<file path="src/rtl/clock_time_setter_pkg.sv">
// Shared types, field widths, wrap limits and helpers for the set-time control stage.
package clock_time_setter_pkg;

    typedef enum logic [1:0] {
        StRun    = 2'd0,
        StSetHr  = 2'd1,
        StSetMin = 2'd2
    } state_e;

    localparam int unsigned HrTensW  = 2;
    localparam int unsigned HrOnesW  = 4;
    localparam int unsigned MinTensW = 3;
    localparam int unsigned MinOnesW = 4;

    localparam int unsigned HrMax      = 23;
    localparam int unsigned MinTensMax = 5;
    localparam int unsigned OnesMax    = 9;

    typedef struct packed {
        logic [HrTensW-1:0] tens;
        logic [HrOnesW-1:0] ones;
    } hr_bcd_t;

    typedef struct packed {
        logic [MinTensW-1:0] tens;
        logic [MinOnesW-1:0] ones;
    } min_bcd_t;

    function automatic int unsigned ms_to_cycles(int unsigned clk_hz, int unsigned ms);
        return clk_hz / 1000 * ms;
    endfunction

    function automatic int unsigned blink_half_cycles(int unsigned clk_hz, int unsigned blink_hz);
        return clk_hz / (2 * blink_hz);
    endfunction

    function automatic int unsigned cnt_width(int unsigned n);
        return (n > 1) ? $clog2(n) : 1;
    endfunction

    // Any value at or past 23 (including captured junk) wraps to 00.
    function automatic hr_bcd_t bcd_inc_hr(hr_bcd_t v);
        hr_bcd_t     r;
        int unsigned value;
        value = {30'd0, v.tens} * 10 + {28'd0, v.ones};
        if (value >= HrMax || v.ones > HrOnesW'(OnesMax)) begin
            r = '0;
        end else if (v.ones == HrOnesW'(OnesMax)) begin
            r.tens = v.tens + 1'b1;
            r.ones = '0;
        end else begin
            r.tens = v.tens;
            r.ones = v.ones + 1'b1;
        end
        return r;
    endfunction

    function automatic min_bcd_t bcd_inc_min(min_bcd_t v);
        min_bcd_t r;
        if (v.tens > MinTensW'(MinTensMax) ||
            (v.tens == MinTensW'(MinTensMax) && v.ones >= MinOnesW'(OnesMax))) begin
            r = '0;
        end else if (v.ones >= MinOnesW'(OnesMax)) begin
            r.tens = v.tens + 1'b1;
            r.ones = '0;
        end else begin
            r.tens = v.tens;
            r.ones = v.ones + 1'b1;
        end
        return r;
    endfunction

endpackage

</file>
<file path="src/rtl/clock_time_setter_button_debouncer.sv">
// Two-flop synchroniser, stable-level filter and one-cycle rising-edge pulse for one button.
module button_debouncer #(
    parameter int unsigned DbCyc = 4
) (
    input  logic clk,
    input  logic rst,
    input  logic btn,
    output logic level,
    output logic press
);

    localparam int unsigned CntW = (DbCyc > 1) ? $clog2(DbCyc) : 1;

    logic            sync1_q, sync2_q;
    logic            stable_q, stable_d, stable_dly_q;
    logic [CntW-1:0] cnt_q, cnt_d;

    // Level only moves after DbCyc consecutive cycles disagreeing with it.
    always_comb begin
        cnt_d    = cnt_q;
        stable_d = stable_q;
        if (sync2_q == stable_q) begin
            cnt_d = '0;
        end else if (cnt_q == CntW'(DbCyc - 1)) begin
            stable_d = sync2_q;
            cnt_d    = '0;
        end else begin
            cnt_d = cnt_q + CntW'(1);
        end
    end

    always_ff @(posedge clk or negedge rst) begin
        if (!rst) begin
            sync1_q      <= 1'b0;
            sync2_q      <= 1'b0;
            stable_q     <= 1'b0;
            stable_dly_q <= 1'b0;
            cnt_q        <= '0;
        end else begin
            sync1_q      <= btn;
            sync2_q      <= sync1_q;
            stable_q     <= stable_d;
            stable_dly_q <= stable_q;
            cnt_q        <= cnt_d;
        end
    end

    assign level = stable_q;
    assign press = stable_q & ~stable_dly_q;

endmodule

</file>
<file path="src/rtl/clock_time_setter.sv">
// Set-time control: debounced MODE/INC, auto-repeat, RUN/SET_HR/SET_MIN FSM, BCD presets, blink.
module clock_time_setter
    import clock_time_setter_pkg::*;
#(
    parameter int unsigned CLK_HZ      = 100_000_000,
    parameter int unsigned DEBOUNCE_MS = 10,
    parameter int unsigned REPEAT_MS   = 300,
    parameter int unsigned BLINK_HZ    = 2
) (
    input  logic                clk,
    input  logic                rst,
    input  logic                btn_mode,
    input  logic                btn_inc,
    input  logic [HrTensW-1:0]  cur_hr_tens,
    input  logic [HrOnesW-1:0]  cur_hr_ones,
    input  logic [MinTensW-1:0] cur_min_tens,
    input  logic [MinOnesW-1:0] cur_min_ones,
    output logic [HrTensW-1:0]  set_hr_tens,
    output logic [HrOnesW-1:0]  set_hr_ones,
    output logic [MinTensW-1:0] set_min_tens,
    output logic [MinOnesW-1:0] set_min_ones,
    output logic                load,
    output logic                setting,
    output logic                blink_hr,
    output logic                blink_min
);

    localparam int unsigned DbCyc     = ms_to_cycles(CLK_HZ, DEBOUNCE_MS);
    localparam int unsigned RepCyc    = ms_to_cycles(CLK_HZ, REPEAT_MS);
    localparam int unsigned BlinkHalf = blink_half_cycles(CLK_HZ, BLINK_HZ);
    localparam int unsigned RepW      = cnt_width(RepCyc);
    localparam int unsigned BlinkW    = cnt_width(BlinkHalf);

    logic mode_press, inc_press, inc_level, unused_mode_level;

    button_debouncer #(.DbCyc(DbCyc)) u_db_mode (
        .clk   (clk),
        .rst   (rst),
        .btn   (btn_mode),
        .level (unused_mode_level),
        .press (mode_press)
    );

    button_debouncer #(.DbCyc(DbCyc)) u_db_inc (
        .clk   (clk),
        .rst   (rst),
        .btn   (btn_inc),
        .level (inc_level),
        .press (inc_press)
    );

    logic [RepW-1:0] rep_q, rep_d;
    logic            rep_fire, inc_evt;

    always_comb begin
        rep_fire = inc_level && (rep_q == RepW'(RepCyc - 1));
        rep_d    = rep_q + RepW'(1);
        if (!inc_level || rep_fire) begin
            rep_d = '0;
        end
    end

    // MODE has priority; a coincident INC is dropped.
    assign inc_evt = (inc_press | rep_fire) & ~mode_press;

    state_e   state_q, state_d;
    hr_bcd_t  hr_q, hr_d;
    min_bcd_t min_q, min_d;
    logic     load_q, load_d, setting_q, setting_d;

    always_ff @(posedge clk or negedge rst) begin
        if (!rst) begin
            state_q <= StRun;
        end else begin
            state_q <= state_d;
        end
    end

    always_comb begin
        state_d = state_q;
        if (mode_press) begin
            unique case (state_q)
                StRun:    state_d = StSetHr;
                StSetHr:  state_d = StSetMin;
                StSetMin: state_d = StRun;
                default:  state_d = StRun;
            endcase
        end
    end

    always_comb begin
        hr_d      = hr_q;
        min_d     = min_q;
        load_d    = 1'b0;
        setting_d = (state_d != StRun);
        if (mode_press) begin
            if (state_q == StRun) begin
                hr_d  = {cur_hr_tens, cur_hr_ones};
                min_d = {cur_min_tens, cur_min_ones};
            end else if (state_q == StSetMin) begin
                load_d = 1'b1;
            end
        end else if (inc_evt) begin
            if (state_q == StSetHr) begin
                hr_d = bcd_inc_hr(hr_q);
            end else if (state_q == StSetMin) begin
                min_d = bcd_inc_min(min_q);
            end
        end
    end

    logic [BlinkW-1:0] blink_cnt_q;
    logic              phase_q;

    always_ff @(posedge clk or negedge rst) begin
        if (!rst) begin
            rep_q       <= '0;
            hr_q        <= '0;
            min_q       <= '0;
            load_q      <= 1'b0;
            setting_q   <= 1'b0;
            blink_cnt_q <= '0;
            phase_q     <= 1'b0;
        end else begin
            rep_q     <= rep_d;
            hr_q      <= hr_d;
            min_q     <= min_d;
            load_q    <= load_d;
            setting_q <= setting_d;
            if (blink_cnt_q == BlinkW'(BlinkHalf - 1)) begin
                blink_cnt_q <= '0;
                phase_q     <= ~phase_q;
            end else begin
                blink_cnt_q <= blink_cnt_q + BlinkW'(1);
            end
        end
    end

    assign set_hr_tens  = hr_q.tens;
    assign set_hr_ones  = hr_q.ones;
    assign set_min_tens = min_q.tens;
    assign set_min_ones = min_q.ones;
    assign load         = load_q;
    assign setting      = setting_q;
    assign blink_hr     = (state_q == StSetHr) & phase_q;
    assign blink_min    = (state_q == StSetMin) & phase_q;

endmodule

</file>
<file path="config.mk">
export PLATFORM = ihp-sg13g2
export DESIGN_NAME = clock_time_setter
export DESIGN_NICKNAME = d
export VERILOG_FILES = /design/src/rtl/clock_time_setter_pkg.sv /design/src/rtl/clock_time_setter_button_debouncer.sv /design/src/rtl/clock_time_setter.sv
export SDC_FILE = /design/constraint.sdc
export NUM_CORES = 1
export LEC_CHECK = 0
export ABC_AREA = 1
export BUFFER_PORTS_ARGS = -buffer_cell sg13g2_buf_2
export CAP_MARGIN = 20
export CORE_UTILIZATION = 28
export CTS_BUF_LIST = sg13g2_buf_8
export DETAILED_ROUTE_END_ITERATION = 16
export GPL_TIMING_DRIVEN = 1
export PLACE_DENSITY = 0.42
export SYNTH_ARGS = -nofsm -noshare
export SYNTH_HDL_FRONTEND = slang
export SYNTH_HIERARCHICAL = 1
export SYNTH_SLANG_ARGS = --single-unit
</file>
<file path="constraint.sdc">
create_clock -name clk -period 2.33 [get_ports clk]
set_input_delay 0.233 -clock clk [delete_from_list [all_inputs] [get_ports clk]]
set_output_delay 0.233 -clock clk [all_outputs]
set_load 0.01 [all_outputs]
</file>
<file path="ihp-sg13g2_excerpts/config.mk">
# Some lines of ihp-sg13g2/config.mk
# A value set with ?= is a default, which the design's own settings replace.
export DONT_USE_CELLS += \
sg13g2_lgcp_1 \
sg13g2_sighold \
sg13g2_slgcp_1 \
sg13g2_dfrbp_2
export IO_PLACER_V ?= Metal2
export IO_PLACER_H ?= Metal3
export MIN_ROUTING_LAYER    ?= Metal2
export MAX_ROUTING_LAYER    ?= Metal5
</file>
<file path="ihp-sg13g2_excerpts/tech.lef">
# Some lines of ihp-sg13g2/lef/sg13g2_tech.lef
LAYER Metal2
  TYPE ROUTING ;
  DIRECTION VERTICAL ;
  PITCH 0.48 ;
  WIDTH 0.20 ;
END Metal2
LAYER Metal3
  TYPE ROUTING ;
  DIRECTION HORIZONTAL ;
  PITCH 0.42 ;
  WIDTH 0.20 ;
END Metal3
LAYER Metal4
  TYPE ROUTING ;
  DIRECTION VERTICAL ;
  PITCH 0.48 ;
  WIDTH 0.20 ;
END Metal4
LAYER Metal5
  TYPE ROUTING ;
  DIRECTION HORIZONTAL ;
  PITCH 0.42 ;
  WIDTH 0.20 ;
END Metal5
# Some lines of ihp-sg13g2/lef/sg13g2_stdcell.lef
SITE CoreSite
  CLASS CORE ;
  SIZE 0.48 BY 3.78 ;
END CoreSite
</file>
<file path="ihp-sg13g2_excerpts/setRC.tcl">
# Some lines of ihp-sg13g2/setRC.tcl
# kohm/um and pF/um, for estimates until the routed wires are extracted.
set_layer_rc -layer Metal2 -resistance 2.53519E-03 -capacitance 1.69121E-04
set_layer_rc -layer Metal3 -resistance 1.54329E-03 -capacitance 1.82832E-04
set_layer_rc -layer Metal4 -resistance 6.31424E-04 -capacitance 1.66454E-04
set_layer_rc -layer Metal5 -resistance 6.84051E-04 -capacitance 8.57431E-05
set_wire_rc -signal -resistance 2.07259E-03 -capacitance 1.73072E-04
set_wire_rc -clock -resistance 2.48603E-03 -capacitance 1.44812E-04
</file>
<file path="ihp-sg13g2_excerpts/cells.lib">
/* Excerpt of the cell library that the flow read, with its values unchanged. Cells: for some kinds
   of gate, the type with the most instances after synthesis of the first run. Some cells of the
   worst setup path after layout of the first run are included. Delay tables are given for some arcs
   of that path. Further tables are examples, with their first few index points only. Other cells,
   attributes and tables are omitted. */
/* ihp-sg13g2/lib/sg13g2_stdcell_typ_1p20V_25C.lib */
library (sg13g2_stdcell_typ_1p20V_25C) {
  delay_model : table_lookup;
  capacitive_load_unit (1,pf);
  leakage_power_unit : "1pW";
  time_unit : "1ns";
  voltage_unit : "1V";
  nom_temperature : 25;
  nom_voltage : 1.2;
  operating_conditions (sg13g2_stdcell_typ_1p20V_25C) {
    process : 1;
    temperature : 25;
    voltage : 1.2;
  }
  lu_table_template (TIMING_DELAY_7x7ds1) {
    variable_1 : input_net_transition;
    variable_2 : total_output_net_capacitance;
  }
  power_lut_template (passive_POWER_7x1ds1) {
    variable_1 : input_transition_time;
  }
  cell (sg13g2_dfrbpq_1) {
    area : 48.9888;
    cell_leakage_power : 510.516;
    pin (Q) {
      direction : "output";
      function : "IQ";
      timing () {
        related_pin : "CLK";
        timing_sense : non_unate;
        timing_type : rising_edge;
        cell_rise (TIMING_DELAY_7x7ds1) {
          index_1 ("0.0186, 0.0966, 0.174, 0.3294, 0.6408, 1.263, 2.5074");
          index_2 ("0.001, 0.0234, 0.039, 0.0648, 0.108, 0.18, 0.3");
          values ( \
            "0.156312, 0.221556, 0.264872, 0.336742, 0.456284, 0.655461, 0.98727", \
            "0.193883, 0.259702, 0.303134, 0.374646, 0.494267, 0.693571, 1.02603", \
            "0.219552, 0.28525, 0.328671, 0.400172, 0.519756, 0.718981, 1.05283", \
            "0.258003, 0.323679, 0.367198, 0.438686, 0.558207, 0.75734, 1.0894", \
            "0.313349, 0.378983, 0.422406, 0.494019, 0.613563, 0.812697, 1.14462", \
            "0.389671, 0.455303, 0.498808, 0.570266, 0.689911, 0.889149, 1.22102", \
            "0.492522, 0.55849, 0.601935, 0.673454, 0.793027, 0.992345, 1.32417" \
          );
        }
      }
    }
    pin (CLK) {
      direction : "input";
      capacitance : 0.00276968;
      rise_capacitance : 0.00296935;
      fall_capacitance : 0.00253673;
      internal_power () {
        rise_power (passive_POWER_7x1ds1) {
          index_1 ("0.0186, 0.0966, 0.174");
          values ( \
            "0.0110468, 0.0106605, 0.0106869" \
          );
        }
      }
    }
    pin (D) {
      direction : "input";
      capacitance : 0.00141962;
      rise_capacitance : 0.00140953;
      fall_capacitance : 0.00142972;
    }
    pin (RESET_B) {
      direction : "input";
      capacitance : 0.00508666;
      rise_capacitance : 0.00509659;
      fall_capacitance : 0.00507838;
    }
    ff (IQ,IQN) {
      clear : "RESET_B'";
      clocked_on : "CLK";
      next_state : "D";
    }
  }
  cell (sg13g2_inv_1) {
    area : 5.4432;
    cell_leakage_power : 63.0032;
    pin (Y) {
      direction : "output";
      function : "!(A)";
    }
    pin (A) {
      direction : "input";
      capacitance : 0.00286745;
      rise_capacitance : 0.0029192;
      fall_capacitance : 0.00281571;
    }
  }
  cell (sg13g2_nand2_2) {
    area : 10.8864;
    pin (Y) {
      direction : "output";
      function : "!(A*B)";
      timing () {
        related_pin : "B";
        timing_sense : negative_unate;
        timing_type : combinational;
        cell_fall (TIMING_DELAY_7x7ds1) {
          index_1 ("0.0186, 0.0966, 0.174, 0.3294, 0.6408, 1.263, 2.5074");
          index_2 ("0.001, 0.0468, 0.078, 0.1296, 0.216, 0.36, 0.6");
          values ( \
            "0.0335398, 0.133185, 0.199677, 0.309473, 0.493418, 0.799786, 1.31017", \
            "0.0573555, 0.170153, 0.237361, 0.347459, 0.53152, 0.838136, 1.34871", \
            "0.0707263, 0.201703, 0.271956, 0.383336, 0.567648, 0.874229, 1.38559", \
            "0.0874377, 0.253501, 0.332187, 0.450887, 0.638709, 0.946017, 1.45676", \
            "0.109149, 0.33448, 0.431088, 0.567201, 0.771483, 1.08904, 1.60204", \
            "0.141235, 0.454795, 0.580609, 0.752435, 0.993675, 1.34648, 1.8855", \
            "0.190172, 0.620193, 0.797667, 1.02807, 1.33693, 1.76615, 2.37824" \
          );
        }
      }
    }
    pin (A) {
      direction : "input";
      capacitance : 0.00559162;
      rise_capacitance : 0.00568422;
      fall_capacitance : 0.00549903;
    }
    pin (B) {
      direction : "input";
      capacitance : 0.00571313;
      rise_capacitance : 0.00595231;
      fall_capacitance : 0.00547395;
    }
  }
  cell (sg13g2_nor2_1) {
    area : 7.2576;
    cell_leakage_power : 82.9235;
    pin (Y) {
      direction : "output";
      function : "!(A+B)";
      timing () {
        related_pin : "B";
        timing_sense : negative_unate;
        timing_type : combinational;
        cell_fall (TIMING_DELAY_7x7ds1) {
          index_1 ("0.0186, 0.0966, 0.174, 0.3294, 0.6408, 1.263, 2.5074");
          index_2 ("0.001, 0.0234, 0.039, 0.0648, 0.108, 0.18, 0.3");
          values ( \
            "0.0219387, 0.0737406, 0.108211, 0.165142, 0.260506, 0.419373, 0.68405", \
            "0.0431965, 0.119781, 0.157191, 0.215366, 0.310773, 0.469518, 0.734276", \
            "0.0545436, 0.154157, 0.198188, 0.261703, 0.359724, 0.518755, 0.783124", \
            "0.0688692, 0.205559, 0.262306, 0.339533, 0.449556, 0.615191, 0.880689", \
            "0.0873237, 0.280785, 0.358076, 0.459941, 0.597672, 0.790102, 1.0737", \
            "0.10902, 0.384406, 0.495475, 0.63532, 0.822689, 1.06863, 1.40788", \
            "0.131103, 0.515321, 0.67762, 0.882984, 1.14255, 1.48329, 1.92656" \
          );
        }
      }
    }
    pin (A) {
      direction : "input";
      capacitance : 0.00304068;
      rise_capacitance : 0.00301218;
      fall_capacitance : 0.00306918;
    }
    pin (B) {
      direction : "input";
      capacitance : 0.00291906;
      rise_capacitance : 0.00299277;
      fall_capacitance : 0.00284534;
    }
  }
}
</file>
After elaboration in Yosys (flattened, before gate mapping):

Index checks and enable logic that the tools add are counted.

* output and inout bits: 17
* input bits: 17
* register bits after elaboration: 116

* equal/unequal tests: 12
* multiplexer cells: 24
* reduce and logical (&&, ||, !) cells: 19
* bitwise logic cells: 12
* add/subtract/negate cells: 9
* $lt $le $gt $ge: 4
* multipliers: 1

Operators with widths (number)
* $mux 20: 4
* $add 25x1->25 const B: 2
* $eq 25x25->1 const B: 2
* $mux 25: 2
* $mux 7: 7
* $add 20x1->20 const B: 2
* $eq 20x20->1 const B: 2
* $mux 6: 6
* $add 4x1->4 const B: 2
* $reduce_and 4->1: 2
* $reduce_bool 2->1: 4
* $add 6x4->7: 1
* $ge 7x5->1 const B: 1
* $not 1->1: 6
* $reduce_bool 3->1: 2
* $and 1x1->1: 5
* $mul 2x3->5 const B: 1
* $reduce_and 5->1: 1
* $eq 4x4->1 const B: 1
* $ge 4x4->1 const B: 1
* $gt 4x4->1 const B: 1
* $pmux 2 s2: 1
* $reduce_and 2->1: 2
* $add 3x1->3 const B: 1
* 16 further kinds: 22

Logic depth before layout (Yosys ltp):

Gate-level depths: netlist of the first run.

* depth in word-level cells: 8
* mapped depth: 12

By module:

Netlist of the first run, hierarchy kept.

Modules (own cells, without submodules)
* clock_time_setter: instances 1, cells each 395, area an instance 6114.2 um2, sequential area each 3331.2 um2
* button_debouncer: instances 2, cells each 111, area an instance 1919.6 um2, sequential area each 1175.7 um2

Worst setup path before layout of the first run:

Ideal clock, no wire load.

* kind: reg-to-reg
* start point: reg blink_cnt_q[0]
* end point: reg blink_cnt_q[24]
* stages on the path, launching flop included: 12
* arrival: 1.532 ns
* buffers on the path: 0
* data required time: 2.211 ns
* setup slack: 0.679 ns
* period minus slack after synthesis: 1.651 ns
* path through: dfrbpq_1 nand2_2 nor3_2 nand4_1 nor3_2 nand3_1 nor3_2 nand3_1 nor3_2 nand3_1 nand2_1 nor2_1

* word-level cells in the longest chain between the ends: 2
* elaborated cells between the ends (all ways): 3
* those cells by class: 1 x add/sub; 1 x eq/ne; 1 x mux

Ends and longest elaborated chain
* from (decl): line clock_time_setter.sv:112 `logic [BlinkW-1:0] blink_cnt_q;`
* from (signal assigned): line clock_time_setter.sv:134 `blink_cnt_q <= blink_cnt_q + BlinkW'(1);`
* $add 25x1->25 / $eq 25x25->1 (equally long branches): line clock_time_setter.sv:134, clock_time_setter.sv:130
* $mux 25 (*): line clock_time_setter.sv:130 `if (blink_cnt_q == BlinkW'(BlinkHalf - 1)) begin`

Mark *: on every way between the ends. The rest lies on a longest branch, timed or not.
A chain may end at the register's enable or synchronous reset.

Worst setup path after layout of the first run:

Ends and elaborated chain as after synthesis.

The excerpt's cells in the synthesized netlist of the first run:

Instances and area
* dfrbpq_1: number 116, area 5682.7 um2
* inv_1: number 94, area 511.7 um2
* nor2_1: number 91, area 660.4 um2
* nand2_2: number 6, area 65.3 um2
* types not in the excerpt (25): number 310, area 3033.3 um2
* total: number 617, area 9953.5 um2

Worst setup path after layout of the first run, arc by arc:

Extracted parasitics: loads include the wires, and delays are computed at the effective capacitance, not at the whole load.

* kind: reg-to-reg
* clock arrival at the launching flip-flop: 0.2976 ns

Arc by arc
* dfrbpq_1: pins CLK -> Q, edges rise -> rise, wire delay to the input 0.0000 ns, input slew 0.0238 ns, fanout 3, load capacitance 0.0170 pF, arc delay 0.2054 ns
* nand2_2: pins B -> Y, edges rise -> fall, wire delay to the input 0.0002 ns, input slew 0.0770 ns, fanout 3, load capacitance 0.0190 pF, arc delay 0.0944 ns
* nor3_2: pins C -> Y, edges fall -> rise, wire delay to the input 0.0002 ns, input slew 0.0726 ns, fanout 4, load capacitance 0.0189 pF, arc delay 0.1448 ns
* nand4_1: pins A -> Y, edges rise -> fall, wire delay to the input 0.0003 ns, input slew 0.1524 ns, fanout 4, load capacitance 0.0214 pF, arc delay 0.2753 ns
* nor3_2: pins C -> Y, edges fall -> rise, wire delay to the input 0.0002 ns, input slew 0.2693 ns, fanout 4, load capacitance 0.0182 pF, arc delay 0.1911 ns
* nand3_1: pins A -> Y, edges rise -> fall, wire delay to the input 0.0002 ns, input slew 0.1737 ns, fanout 4, load capacitance 0.0158 pF, arc delay 0.1959 ns
* nor3_2: pins C -> Y, edges fall -> rise, wire delay to the input 0.0001 ns, input slew 0.1693 ns, fanout 4, load capacitance 0.0164 pF, arc delay 0.1596 ns
* nand3_1: pins A -> Y, edges rise -> fall, wire delay to the input 0.0001 ns, input slew 0.1496 ns, fanout 3, load capacitance 0.0207 pF, arc delay 0.2216 ns
* nor3_2: pins C -> Y, edges fall -> rise, wire delay to the input 0.0004 ns, input slew 0.2040 ns, fanout 4, load capacitance 0.0182 pF, arc delay 0.1764 ns
* nand3_1: pins A -> Y, edges rise -> fall, wire delay to the input 0.0001 ns, input slew 0.1645 ns, fanout 1, load capacitance 0.0040 pF, arc delay 0.1058 ns
* nand2_1: pins A -> Y, edges fall -> rise, wire delay to the input 0.0000 ns, input slew 0.0803 ns, fanout 1, load capacitance 0.0045 pF, arc delay 0.0521 ns
* nor2_1: pins B -> Y, edges rise -> fall, wire delay to the input 0.0000 ns, input slew 0.0517 ns, fanout 1, load capacitance 0.0029 pF, arc delay 0.0363 ns

* arrival: 2.1582 ns
* data required time: 2.5136 ns
* setup slack: 0.3554 ns

==> results.py, run 1 <==
metrics = {
    "detailed_routing": {
        "drtIter0Drc": 144,
        "avgRoutedWirePerCell_um": 21.9,
        "viasPerCell": 5.84,
        "vias": 4296,
        "drc": 0,
        "drt_wl_total_um": 16100,
        "metal2_length_um": 8910,
        "dr.pass1.iters": 4,
        "wl_metal3_um": 7170,
        "antenna_left": 0,
        "metal4_length_um": 55,
    },
    "job": {
        "maxCapViolCount": 0,
    },
    "cells_and_area": {
        "layout.cells.most_common_list": "dfrbpq_1 (116), inv_1 (106), nor2_1 (91)",
        "synthToLayoutAreaGrowth_pct": 17.3,
        "layout-drive-gt1-share_pct": 15.6,
        "final_common_cell": "dfrbpq_1",
        "nNetsFinal": 743,
        "diodes": 0,
        "finalInstanceArea_um2": 11700,
        "final_cells": 736,
    },
    "floorplanning": {
        "dieWidth_um": 224,
        "die_h_um": 224,
        "ioPinCount": 34,
        "die_area_um2": 50000,
        "rows": 49,
        "core_region_area_um2": 34900,
        "nWellTaps": 0,
        "start_util_pct": 28.6,
    },
    "placement": {
        "place_area_um2": 10400,
        "hpwlAfterDp_um": 12000,
        "placed_cells": 673,
        "portBuffers": 33,
        "gp_congestion": 0.483,
    },
    "timing": {
        "totalNegativeSetupSlack_ns": 0,
        "drv_fanout": 1,
        "max-slew-margin-rel_pct": 87.7,
        "fin_crit_sh_pct": 84.7,
        "finalHoldViolCount": 0,
        "fmax_mhz": 506,
        "period_needed_ns": 1.97,
        "setup_viol": 0,
        "fin_skew_ns": 0.00436,
        "maxSlewViolCount": 0,
        "max_slew.worst_pin.slew_ns": 0.307,
        "rsz0062_at_grt": "no",
        "holdWs_ns": 0.177,
    },
    "clocking": {
        "clockRootBuffer": "buf_8",
        "clock_sinks": 116,
        "clock_path_buffers": 3,
        "cts_hold_buffers": 2,
        "numCtsBuffers": 49,
        "htree_levels": 5,
        "cts_resized": 0,
        "clk_pin_slew_ns": 0.02,
        "clk_latency_ns": 0.30,
        "cts_tree": "done",
        "cts_setup_buffers": 0,
    },
    "synthesis": {
        "ys.flop_type": "dfrbpq_1",
        "yosysWarnings": 5,
        "avgSynthCellArea_um2": 16.1,
        "synthesis.area_um2": 9950,
        "seq_area_frac_synth_pct": 57.1,
        "synth.ff_latch_count": 116,
        "netlist_instances": 617,
        "synth_cell_types": 29,
        "syn_nets": 634,
    },
    "outcome": {
        "outcome": "finished, violations left",
        "violations": "max-fanout violations",
    },
    "global_routing": {
        "grt_max_degree": 17,
        "grt_pass1_wl_um": 27000,
        "grt_pass1_vias": 4578,
        "overflow": 0,
        "antenna_found_initial": 0,
        "grt_use_total_pct": 4.50,
    },
    "pwr": {
        "finalPower_w": 0.00498,
        "power_density_nw_per_um2": 427,
        "p_leak_nw": 1500,
        "vdd_drop_max_mv": 5.25,
    },
    "worst_setup_path": {
        "reg2reg_depth": 11,
        "crit_fanout": 4,
        "worstPathRequired_ns": 2.51,
        "cp-start-kind": "flop",
        "critPathKind": "flop to flop",
        "endpoint_kind": "flop",
        "cp.arrival_ns": 2.16,
    },
    "worst_hold_path": {
        "hold_class": "input port to flop",
        "hold_depth": 3,
    },
}
-- synthesized netlist by cell type, drive strengths merged, types with 3 or more instances --
cell type / n / area, um2
and2: 3 / 27.2
a21o: 3 / 38.1
xor2: 8 / 116
o21ai: 21 / 191
buf: 5 / 36.3
xnor2: 9 / 131
dfrbpq: 116 / 5680
nor4: 10 / 109
nand4: 11 / 120
nand3: 25 / 227
a21oi: 16 / 145
a22oi: 9 / 97.6
nor2b: 19 / 180
nand2: 75 / 566
nor2: 95 / 704
nor3: 85 / 902
nand2b: 4 / 47.2
inv: 95 / 519
-- routing by layer --
| layer | global-route usage (%) | part of all wire (%) |
|---|---|---|
| Metal4 | 0 | 0.34 |
| Metal5 | 0 | 0.019 |
| Metal2 | 10.9 | 55 |
| Metal3 | 7.46 | 44 |
-- worst max-delay path, cell delays in order (launching register included) --
cell and delay (ns):
dfrbpq_1 0.21, nand2_2 0.09, nor3_2 0.14, nand4_1 0.28
nor3_2 0.19, nand3_1 0.20, nor3_2 0.16, nand3_1 0.22
nor3_2 0.18, nand3_1 0.11, nand2_1 0.05, nor2_1 0.04
-- kinds of logic after synthesis --
kind of cell / count (synthesis) / share of synthesized area, %
multiplexers: 2 / 0.365
buffers and inverters: 100 / 5.58
AND/OR/NAND/NOR: 333 / 29.7
XOR/XNOR: 17 / 2.48
flip-flops: 116 / 57.1
AO/OA/AOI/OAI: 49 / 4.74
-- report_power, final --
part	switching [W]	internal (W)
clock network	0.000701	0.00155
registers	0.00000384	0.00267
logic	0.0000415	0.0000178
-- cell type report --
type                            instances  area [um2]
Clock inverter                         12        65.3
Timing Repair Buffer                   63         535
Sequential cell                       116        5680
Inverter                               95         519
Multi-Input combinational cell        401        3720
Fill cell                            2273       23200
Clock buffer                           49        1160
-- metrics by stage --
stage	worst slack (ns)	util, %
6_report	0.355	33.5
5_1_grt	0.0697	33.5
4_1_cts	0.323	33.5
3_5_place_dp	0.355	29.9
3_3_place_gp	0.460	29.9
2_1_floorplan	0.679	-
-- registers in the layout, indices dropped and copies added (netlist names), 2 cells and up --
name             flops
rep_q               25
u_db_mode/cnt_q     20
state_q              2
blink_cnt_q         25
set_hr_ones          4
set_hr_tens          2
set_min_ones         4
set_min_tens         3
u_db_inc/cnt_q      20
-- worst paths after layout --
kind	startpoint	endpoint	slack [ns]
worst max register to register	blink_cnt_q[0]	blink_cnt_q[24]	0.36
max in group asynchronous	rst	u_db_mode/cnt_q[16]	1.51
worst min register to register	u_db_inc/sync1_q	u_db_inc/sync2_q	0.19
min in group asynchronous	rst	u_db_inc/cnt_q[18]	0.19
worst max-delay path	blink_cnt_q[0]	blink_cnt_q[24]	0.36
worst min-delay path	cur_hr_ones[1]	set_hr_ones[1]	0.18
Power figures use the tool's default switching activity.
==> run 2: changes to the inputs <==
--- a/config.mk
+++ b/config.mk
@@ -12,7 +12,7 @@
 export CTS_BUF_LIST = sg13g2_buf_8
 export DETAILED_ROUTE_END_ITERATION = 16
 export GPL_TIMING_DRIVEN = 1
-export PLACE_DENSITY = 0.42
+export PLACE_DENSITY = 0.43
 export SYNTH_ARGS = -nofsm -noshare
 export SYNTH_HDL_FRONTEND = slang
 export SYNTH_HIERARCHICAL = 1
==> constraint.sdc (replaced) <==
create_clock -name clk -period 1.8 [get_ports clk]
set_input_delay 0.18 -clock clk [delete_from_list [all_inputs] [get_ports clk]]
set_output_delay 0.18 -clock clk [all_outputs]
set_load 0.01 [all_outputs]
==> run 2 against run 1 <==
  * The flow still finishes with violations (max-fanout violations)
  * Sequential power rose by 30%
  * First-iteration DRC count rose by 14%
  * Power rose by 29%
  * Clock skew rose by 0.0033 ns
  * Highest routed layer is now Metal4
  * Via count rose by 4.2%
  * Routed wire length rose by 3.6%
  * Maximum frequency rose by 14%
  * Hold slack got worse by 0.063 ns
  * Clock power rose by 29%
  * Design area rose by 3.3%
==> results.py, run 2 (same netlist as run 1, synthesis figures left out) <==
metrics = {
    "placement": {
        "gp_congestion": 0.476,
        "hpwlAfterDp_um": 12000,
        "portBuffers": 33,
    },
    "job": {
        "maxCapViolCount": 0,
    },
    "worst_setup_path": {
        "endpoint_kind": "flop",
        "critPathKind": "flop to flop",
        "cp-start-kind": "flop",
        "cp.arrival_ns": 1.91,
        "crit_fanout": 5,
        "worstPathRequired_ns": 1.97,
    },
    "pwr": {
        "finalPower_w": 0.00645,
        "p_leak_nw": 1480,
        "power_density_nw_per_um2": 534,
        "vdd_drop_max_mv": 7.78,
    },
    "detailed_routing": {
        "wl_metal3_um": 7210,
        "drc": 0,
        "antenna_left": 0,
        "dr.pass1.iters": 4,
        "avgRoutedWirePerCell_um": 21.5,
        "drt_wl_total_um": 16700,
        "drtIter0Drc": 164,
        "metal2_length_um": 9320,
        "vias": 4476,
        "viasPerCell": 5.75,
        "metal4_length_um": 200,
    },
    "clocking": {
        "htree_levels": 5,
        "clk_pin_slew_ns": 0.02,
        "numCtsBuffers": 49,
        "clock_path_buffers": 3,
        "clk_latency_ns": 0.30,
        "clockRootBuffer": "buf_8",
        "clock_sinks": 116,
        "cts_tree": "done",
    },
    "global_routing": {
        "grt_pass1_wl_um": 27300,
        "grt_max_degree": 17,
        "overflow": 0,
        "grt_use_total_pct": 4.52,
        "grt_pass1_vias": 4585,
        "antenna_found_initial": 0,
    },
    "floorplanning": {
        "rows": 49,
        "core_region_area_um2": 34900,
        "start_util_pct": 28.6,
        "die_h_um": 224,
        "dieWidth_um": 224,
        "die_area_um2": 50000,
        "ioPinCount": 34,
        "nWellTaps": 0,
    },
    "cells_and_area": {
        "top_regs": "blink_cnt_q x25, rep_q x25",
        "multi_input_area_um2": 3760,
        "layout.cells.most_common_list": "dfrbpq_1 (112), inv_1 (105), nor2_1 (87)",
        "nNetsFinal": 786,
        "fill_cells": 2257,
        "diodes": 0,
        "finish.utilization_pct": 34.6,
        "synthToLayoutAreaGrowth_pct": 21.2,
        "seq_area_um2": 5690,
        "final_common_cell": "dfrbpq_1",
        "layout-drive-gt1-share_pct": 17.5,
    },
    "timing": {
        "maxSlewViolCount": 0,
        "fmax_mhz": 575,
        "finalHoldViolCount": 0,
        "totalNegativeSetupSlack_ns": 0,
        "fin_crit_sh_pct": 96.6,
        "setup_viol": 0,
        "period_needed_ns": 1.74,
        "drv_fanout": 1,
        "rsz0062_at_grt": "yes",
        "max_slew.worst_pin.slew_ns": 0.266,
        "max-slew-margin-rel_pct": 89.4,
        "fin_skew_ns": 0.00765,
    },
    "outcome": {
        "outcome": "finished, violations left",
        "violations": "max-fanout violations",
    },
    "worst_hold_path": {
        "hold_class": "input port to flop",
    },
}
-- run 2: cell count changes in the layout (fill, tap and decap cells not counted), moves of 4 or more --
cell / delta
buf_1: +35
buf_2: +6
dfrbpq_1: -4
dfrbpq_2: +4
nor2_1: -4
nor2_2: +4
-- run 2: final timing paths --
check	from	endpoint	slack [ns]	cells after the start
max in group asynchronous	rst	set_min_ones[1]	1.17	3
min in group asynchronous	rst	u_db_inc/cnt_q[11]	0.16	1
hold reg to reg	u_db_mode/sync1_q	u_db_mode/sync2_q	0.19	0
setup reg to reg	rep_q[0]	rep_q[23]	0.06	12
hold / removal	cur_hr_tens[0]	set_hr_tens[0]	0.11	3
setup / recovery	rep_q[0]	rep_q[23]	0.06	12
-- run 2: cell type report --
type	instances	area share, %
repair buffers	106	7.23
clock inverters	12	0.541
multi-input cells	401	31.2
clock buffers	49	9.58
inverters	95	4.32
flip-flops and latches	116	47.2
-- run 2: timing repair --
item                                    in CTS  in global routing
setup buffers                                0                 30
endpoints found under the setup margin       0                 20
endpoints found under the hold margin        2                  0
hold buffers                                 2                  0
resized for setup                            0                 15
-- run 2: power breakdown --
part           switching [W]  internal, W
registers         0.00000497      0.00345
clock network       0.000901      0.00200
logic              0.0000541    0.0000249
total               0.000960      0.00548
-- run 2: per-layer routing --
metal / vias up / track usage (%) / share of wire (%)
Metal5: - / 0 / 0
Metal1: 2434 / - / -
Metal2: 1995 / 11.1 / 56
Metal3: 47 / 7.36 / 43
Metal4: 0 / 0 / 1.2
-- run 2: worst max-delay path, cell delays in order, from the launching register on --
cell and delay [ns]:
dfrbpq_2 0.18, nand2_2 0.07, nor3_2 0.15, nand4_1 0.13, buf_2 0.12, nor3_2 0.13, nand3_1 0.15, nor3_2 0.14
nand3_1 0.11, buf_4 0.11, nor3_2 0.12, nand3_1 0.13, a21oi_1 0.08
-- run 2: stage by stage --
step	std cells	setup WS, ns	hold WS (ns)	cell area [um2]
detailed placement	686	0.0696	0.186	10500
CTS	749	0.0237	0.0941	11800
floorplan	617	0.149	0.184	9950
global placement	686	0.133	0.188	10500
finish	779	0.0620	0.113	12100
global route	779	-0.0486	0.0907	12100
==> run 3: changes to the inputs <==
--- a/config.mk
+++ b/config.mk
@@ -8,12 +8,13 @@
 export ABC_AREA = 1
 export BUFFER_PORTS_ARGS = -buffer_cell sg13g2_buf_2
 export CAP_MARGIN = 20
+export CORE_ASPECT_RATIO = 0.5
 export CORE_UTILIZATION = 28
 export CTS_BUF_LIST = sg13g2_buf_8
 export DETAILED_ROUTE_END_ITERATION = 16
 export GPL_TIMING_DRIVEN = 1
 export PLACE_DENSITY = 0.43
+export SLEW_MARGIN = 5
 export SYNTH_ARGS = -nofsm -noshare
 export SYNTH_HDL_FRONTEND = slang
-export SYNTH_HIERARCHICAL = 1
 export SYNTH_SLANG_ARGS = --single-unit
==> run 3 against run 2 <==
  * The run still ends with max-fanout violations unresolved
  * Sequential power is essentially flat
  * Clock power is essentially flat
  * Utilization grew 0.71 points
  * Maximum frequency grew 3.9%
  * Largest power group unchanged
  * Via count shrank 1.4%
  * Die area grew 1.3%
  * Cell count grew 1.2%
  * Hold slack lost 0.0023 ns
  * Critical endpoint is now u_db_inc.cnt_q[19]
  * First-iteration DRC count shrank 12%
  * Register-to-register slack gained 0.07 ns
==> results.py, run 3 <==
metrics = {
    "pwr": {
        "p_int_w": 0.00549,
        "power_frac_clock_pct": 45.3,
        "p_switching_w": 0.000989,
        "power_frac_seq_pct": 53.4,
        "power_density_nw_per_um2": 537,
        "netSwitchingFraction_pct": 15.3,
        "vdd_drop_max_mv": 3.88,
        "p_leak_nw": 1430,
        "combinationalPowerShare_pct": 1.3,
    },
    "clocking": {
        "clk_latency_ns": 0.30,
        "clock_path_buffers": 3,
        "htree_levels": 5,
        "clk_pin_slew_ns": 0.02,
        "clock_sinks": 116,
        "numCtsBuffers": 49,
        "cts_tree": "done",
        "clockRootBuffer": "buf_8",
    },
    "worst_setup_path": {
        "cp.arrival_ns": 1.84,
        "cp_num_buf_inv": 1,
        "crit_fanout": 4,
        "crit_family": "simple AND/OR/NAND/NOR gates",
        "endpoint_kind": "flop",
        "reg2reg_depth": 12,
        "cp_common_cell": "nor3_2",
        "cp-start-kind": "flop",
        "slowest_stage": "nor3_2",
        "cp_cell_sequence": "nand2_2 > nor3_2 > nand4_1 > buf_2 > nor3_2 > nand3_1 > nor3_2 > nand3_1 > nor3_2 > nand2_2 > nand2b_1 > nor2b_1",
        "slowest_delay_ns": 0.19,
        "cp.depth": 12,
        "worstPathRequired_ns": 1.97,
        "critPathKind": "flop to flop",
    },
    "worst_hold_path": {
        "hold_class": "input port to flop",
        "hold_depth": 3,
    },
    "placement": {
        "place_ws_ns": 0.0173,
        "placed_cells": 705,
        "portBuffers": 33,
        "hpwlAfterDp_um": 12000,
        "gp_congestion": 0.438,
    },
    "cells_and_area": {
        "final_cells": 788,
        "final_common_cell": "dfrbpq_1",
        "layout.cells.most_common_list": "dfrbpq_1 (113), inv_1 (106), nor2_1 (95)",
        "layout-drive-gt1-share_pct": 15.6,
        "fill_cells": 2242,
        "seq_area_um2": 5690,
        "nNetsFinal": 795,
        "finish.utilization_pct": 35.3,
        "synthToLayoutAreaGrowth_pct": 21.6,
        "top_regs": "blink_cnt_q x25, rep_q x25",
        "diodes": 0,
        "multi_input_area_um2": 3720,
    },
    "global_routing": {
        "grt_use_total_pct": 4.47,
        "grt_pass1_wl_um": 27600,
        "antenna_found_initial": 0,
        "grt_max_degree": 17,
        "overflow": 0,
        "grt_pass1_vias": 4663,
    },
    "synthesis": {
        "synthesis.area_um2": 9910,
        "synth_top_area_cell": "dfrbpq_1",
        "seq_area_frac_synth_pct": 57.3,
        "synth.area.top_cells": "dfrbpq_1 (57%), nor2_1 (7.1%), nor3_1 (6.3%)",
        "syn_nets": 641,
        "yosysWarnings": 1,
        "yosys-top-cells-count": "dfrbpq_1 (116), nor2_1 (97), inv_1 (95), nand2_1 (72), nor3_1 (69)",
        "synth_cell_types": 27,
        "ys.flop_type": "dfrbpq_1",
        "yosysMostFrequentCell": "dfrbpq_1",
        "avgSynthCellArea_um2": 15.9,
        "netlist_instances": 624,
        "synth.ff_latch_count": 116,
        "synth_top_area_share_pct": 57.3,
    },
    "timing": {
        "rsz0062_at_grt": "yes",
        "setup_viol": 0,
        "fin_skew_ns": 0.00554,
        "timing.final.ws_setup_ns": 0.128,
        "fmax_mhz": 598,
        "maxSlewViolCount": 0,
        "finalHoldViolCount": 0,
        "max-slew-margin-rel_pct": 89.6,
        "totalNegativeSetupSlack_ns": 0,
        "period_needed_ns": 1.67,
        "max_slew.worst_pin.slew_ns": 0.260,
        "fin_crit_sh_pct": 92.9,
        "drv_fanout": 1,
    },
    "detailed_routing": {
        "drtIter0Drc": 144,
        "antenna_left": 0,
        "drc": 0,
        "viasPerCell": 5.60,
        "dr.pass1.iters": 4,
        "vias": 4412,
        "drt_wl_total_um": 16500,
        "avgRoutedWirePerCell_um": 20.9,
    },
    "floorplanning": {
        "dieWidth_um": 301,
        "die_h_um": 168,
        "start_util_pct": 29.1,
        "nWellTaps": 0,
        "die_area_um2": 50600,
        "core_region_area_um2": 34100,
        "rows": 34,
        "ioPinCount": 34,
    },
    "outcome": {
        "outcome": "finished, violations left",
        "violations": "max-fanout violations",
    },
    "job": {
        "maxCapViolCount": 0,
    },
}
-- run 3: cell types whose count changed after synthesis, moves of 3 or more --
cell,change
o21ai_1,+3
buf_1,+3
nand2_1,+3
nand2_2,-5
nor2_2,-3
a21oi_1,+5
nor2_1,+6
nor3_2,-6
nand2b_1,+3
-- run 3: power groups by stage --
stage / combinational, W / sequential (W) / clock (W)
6_report: 0.0000813 / 0.00346 / 0.00294
3_5_place_dp: 0.0000798 / 0.00348 / 0
3_3_place_gp: 0.0000799 / 0.00348 / 0
5_1_grt: 0.0000936 / 0.00346 / 0.00314
2_1_floorplan: 0.0000156 / 0.00348 / 0
4_1_cts: 0.0000829 / 0.00346 / 0.00299
-- run 3: metal layers --
| metal | track usage [%] | wire length, um |
|---|---|---|
| Metal4 | 0 | 31 |
| Metal2 | 9.90 | 8610 |
| Metal3 | 8.11 | 7850 |
| Metal5 | 0 | 0 |
-- run 3: final cells by class --
cell class	instances	share of cell area [%]
clock buffer	49	9.59
multi-input combinational	405	30.9
clock inverter	12	0.542
sequential	116	47.2
inverter	95	4.31
timing repair buffer	111	7.45
-- run 3: what timing repair did --
| action | CTS | global route |
|---|---|---|
| endpoints found under the hold margin | 2 | 0 |
| setup buffers | 0 | 20 |
| hold buffers | 2 | 0 |
| resized for setup | 0 | 18 |
| endpoints found under the setup margin | 0 | 41 |
-- run 3: stage by stage --
step	hold slack (ns)	cell area, um2	power [W]
3_5_place_dp	0.185	10600	0.00356
6_report	0.111	12100	0.00648
3_3_place_gp	0.185	10600	0.00356
5_1_grt	0.0761	12100	0.00669
4_1_cts	0.0837	11800	0.00653
2_1_floorplan	0.184	9910	0.00350
-- run 3: path summary, 6_finish.rpt --
path / from / end / slack (ns)
worst min-delay path: cur_min_tens[0] / set_min_tens[0] / 0.11
worst min register to register: u_db_inc.sync1_q / u_db_inc.sync2_q / 0.19
worst max-delay path: u_db_inc.cnt_q[0] / u_db_inc.cnt_q[19] / 0.13
worst max register to register: u_db_inc.cnt_q[0] / u_db_inc.cnt_q[19] / 0.13
max in group asynchronous: rst / u_db_mode.cnt_q[17] / 1.10
min in group asynchronous: rst / u_db_mode.cnt_q[7] / 0.30
-- run 3: kinds of logic (layout without fill, tap and decap cells) --
| family | after synthesis | after routing | synth area share, % |
|---|---|---|---|
| flip-flops | 116 | 116 | 57.3 |
| AO/OA/AOI/OAI | 57 | 57 | 5.52 |
| XOR/XNOR | 14 | 14 | 2.05 |
| buffers and inverters | 103 | 267 | 5.80 |
| AND/OR/NAND/NOR | 332 | 332 | 28.9 |
| multiplexers | 2 | 2 | 0.366 |
-- run 3: worst min-delay path: cells and delay by family --
kind / cells / cell delay, ns
AOI/OAI and AO/OA: 2 / 0.13
buffers and inverters: 1 / 0.06
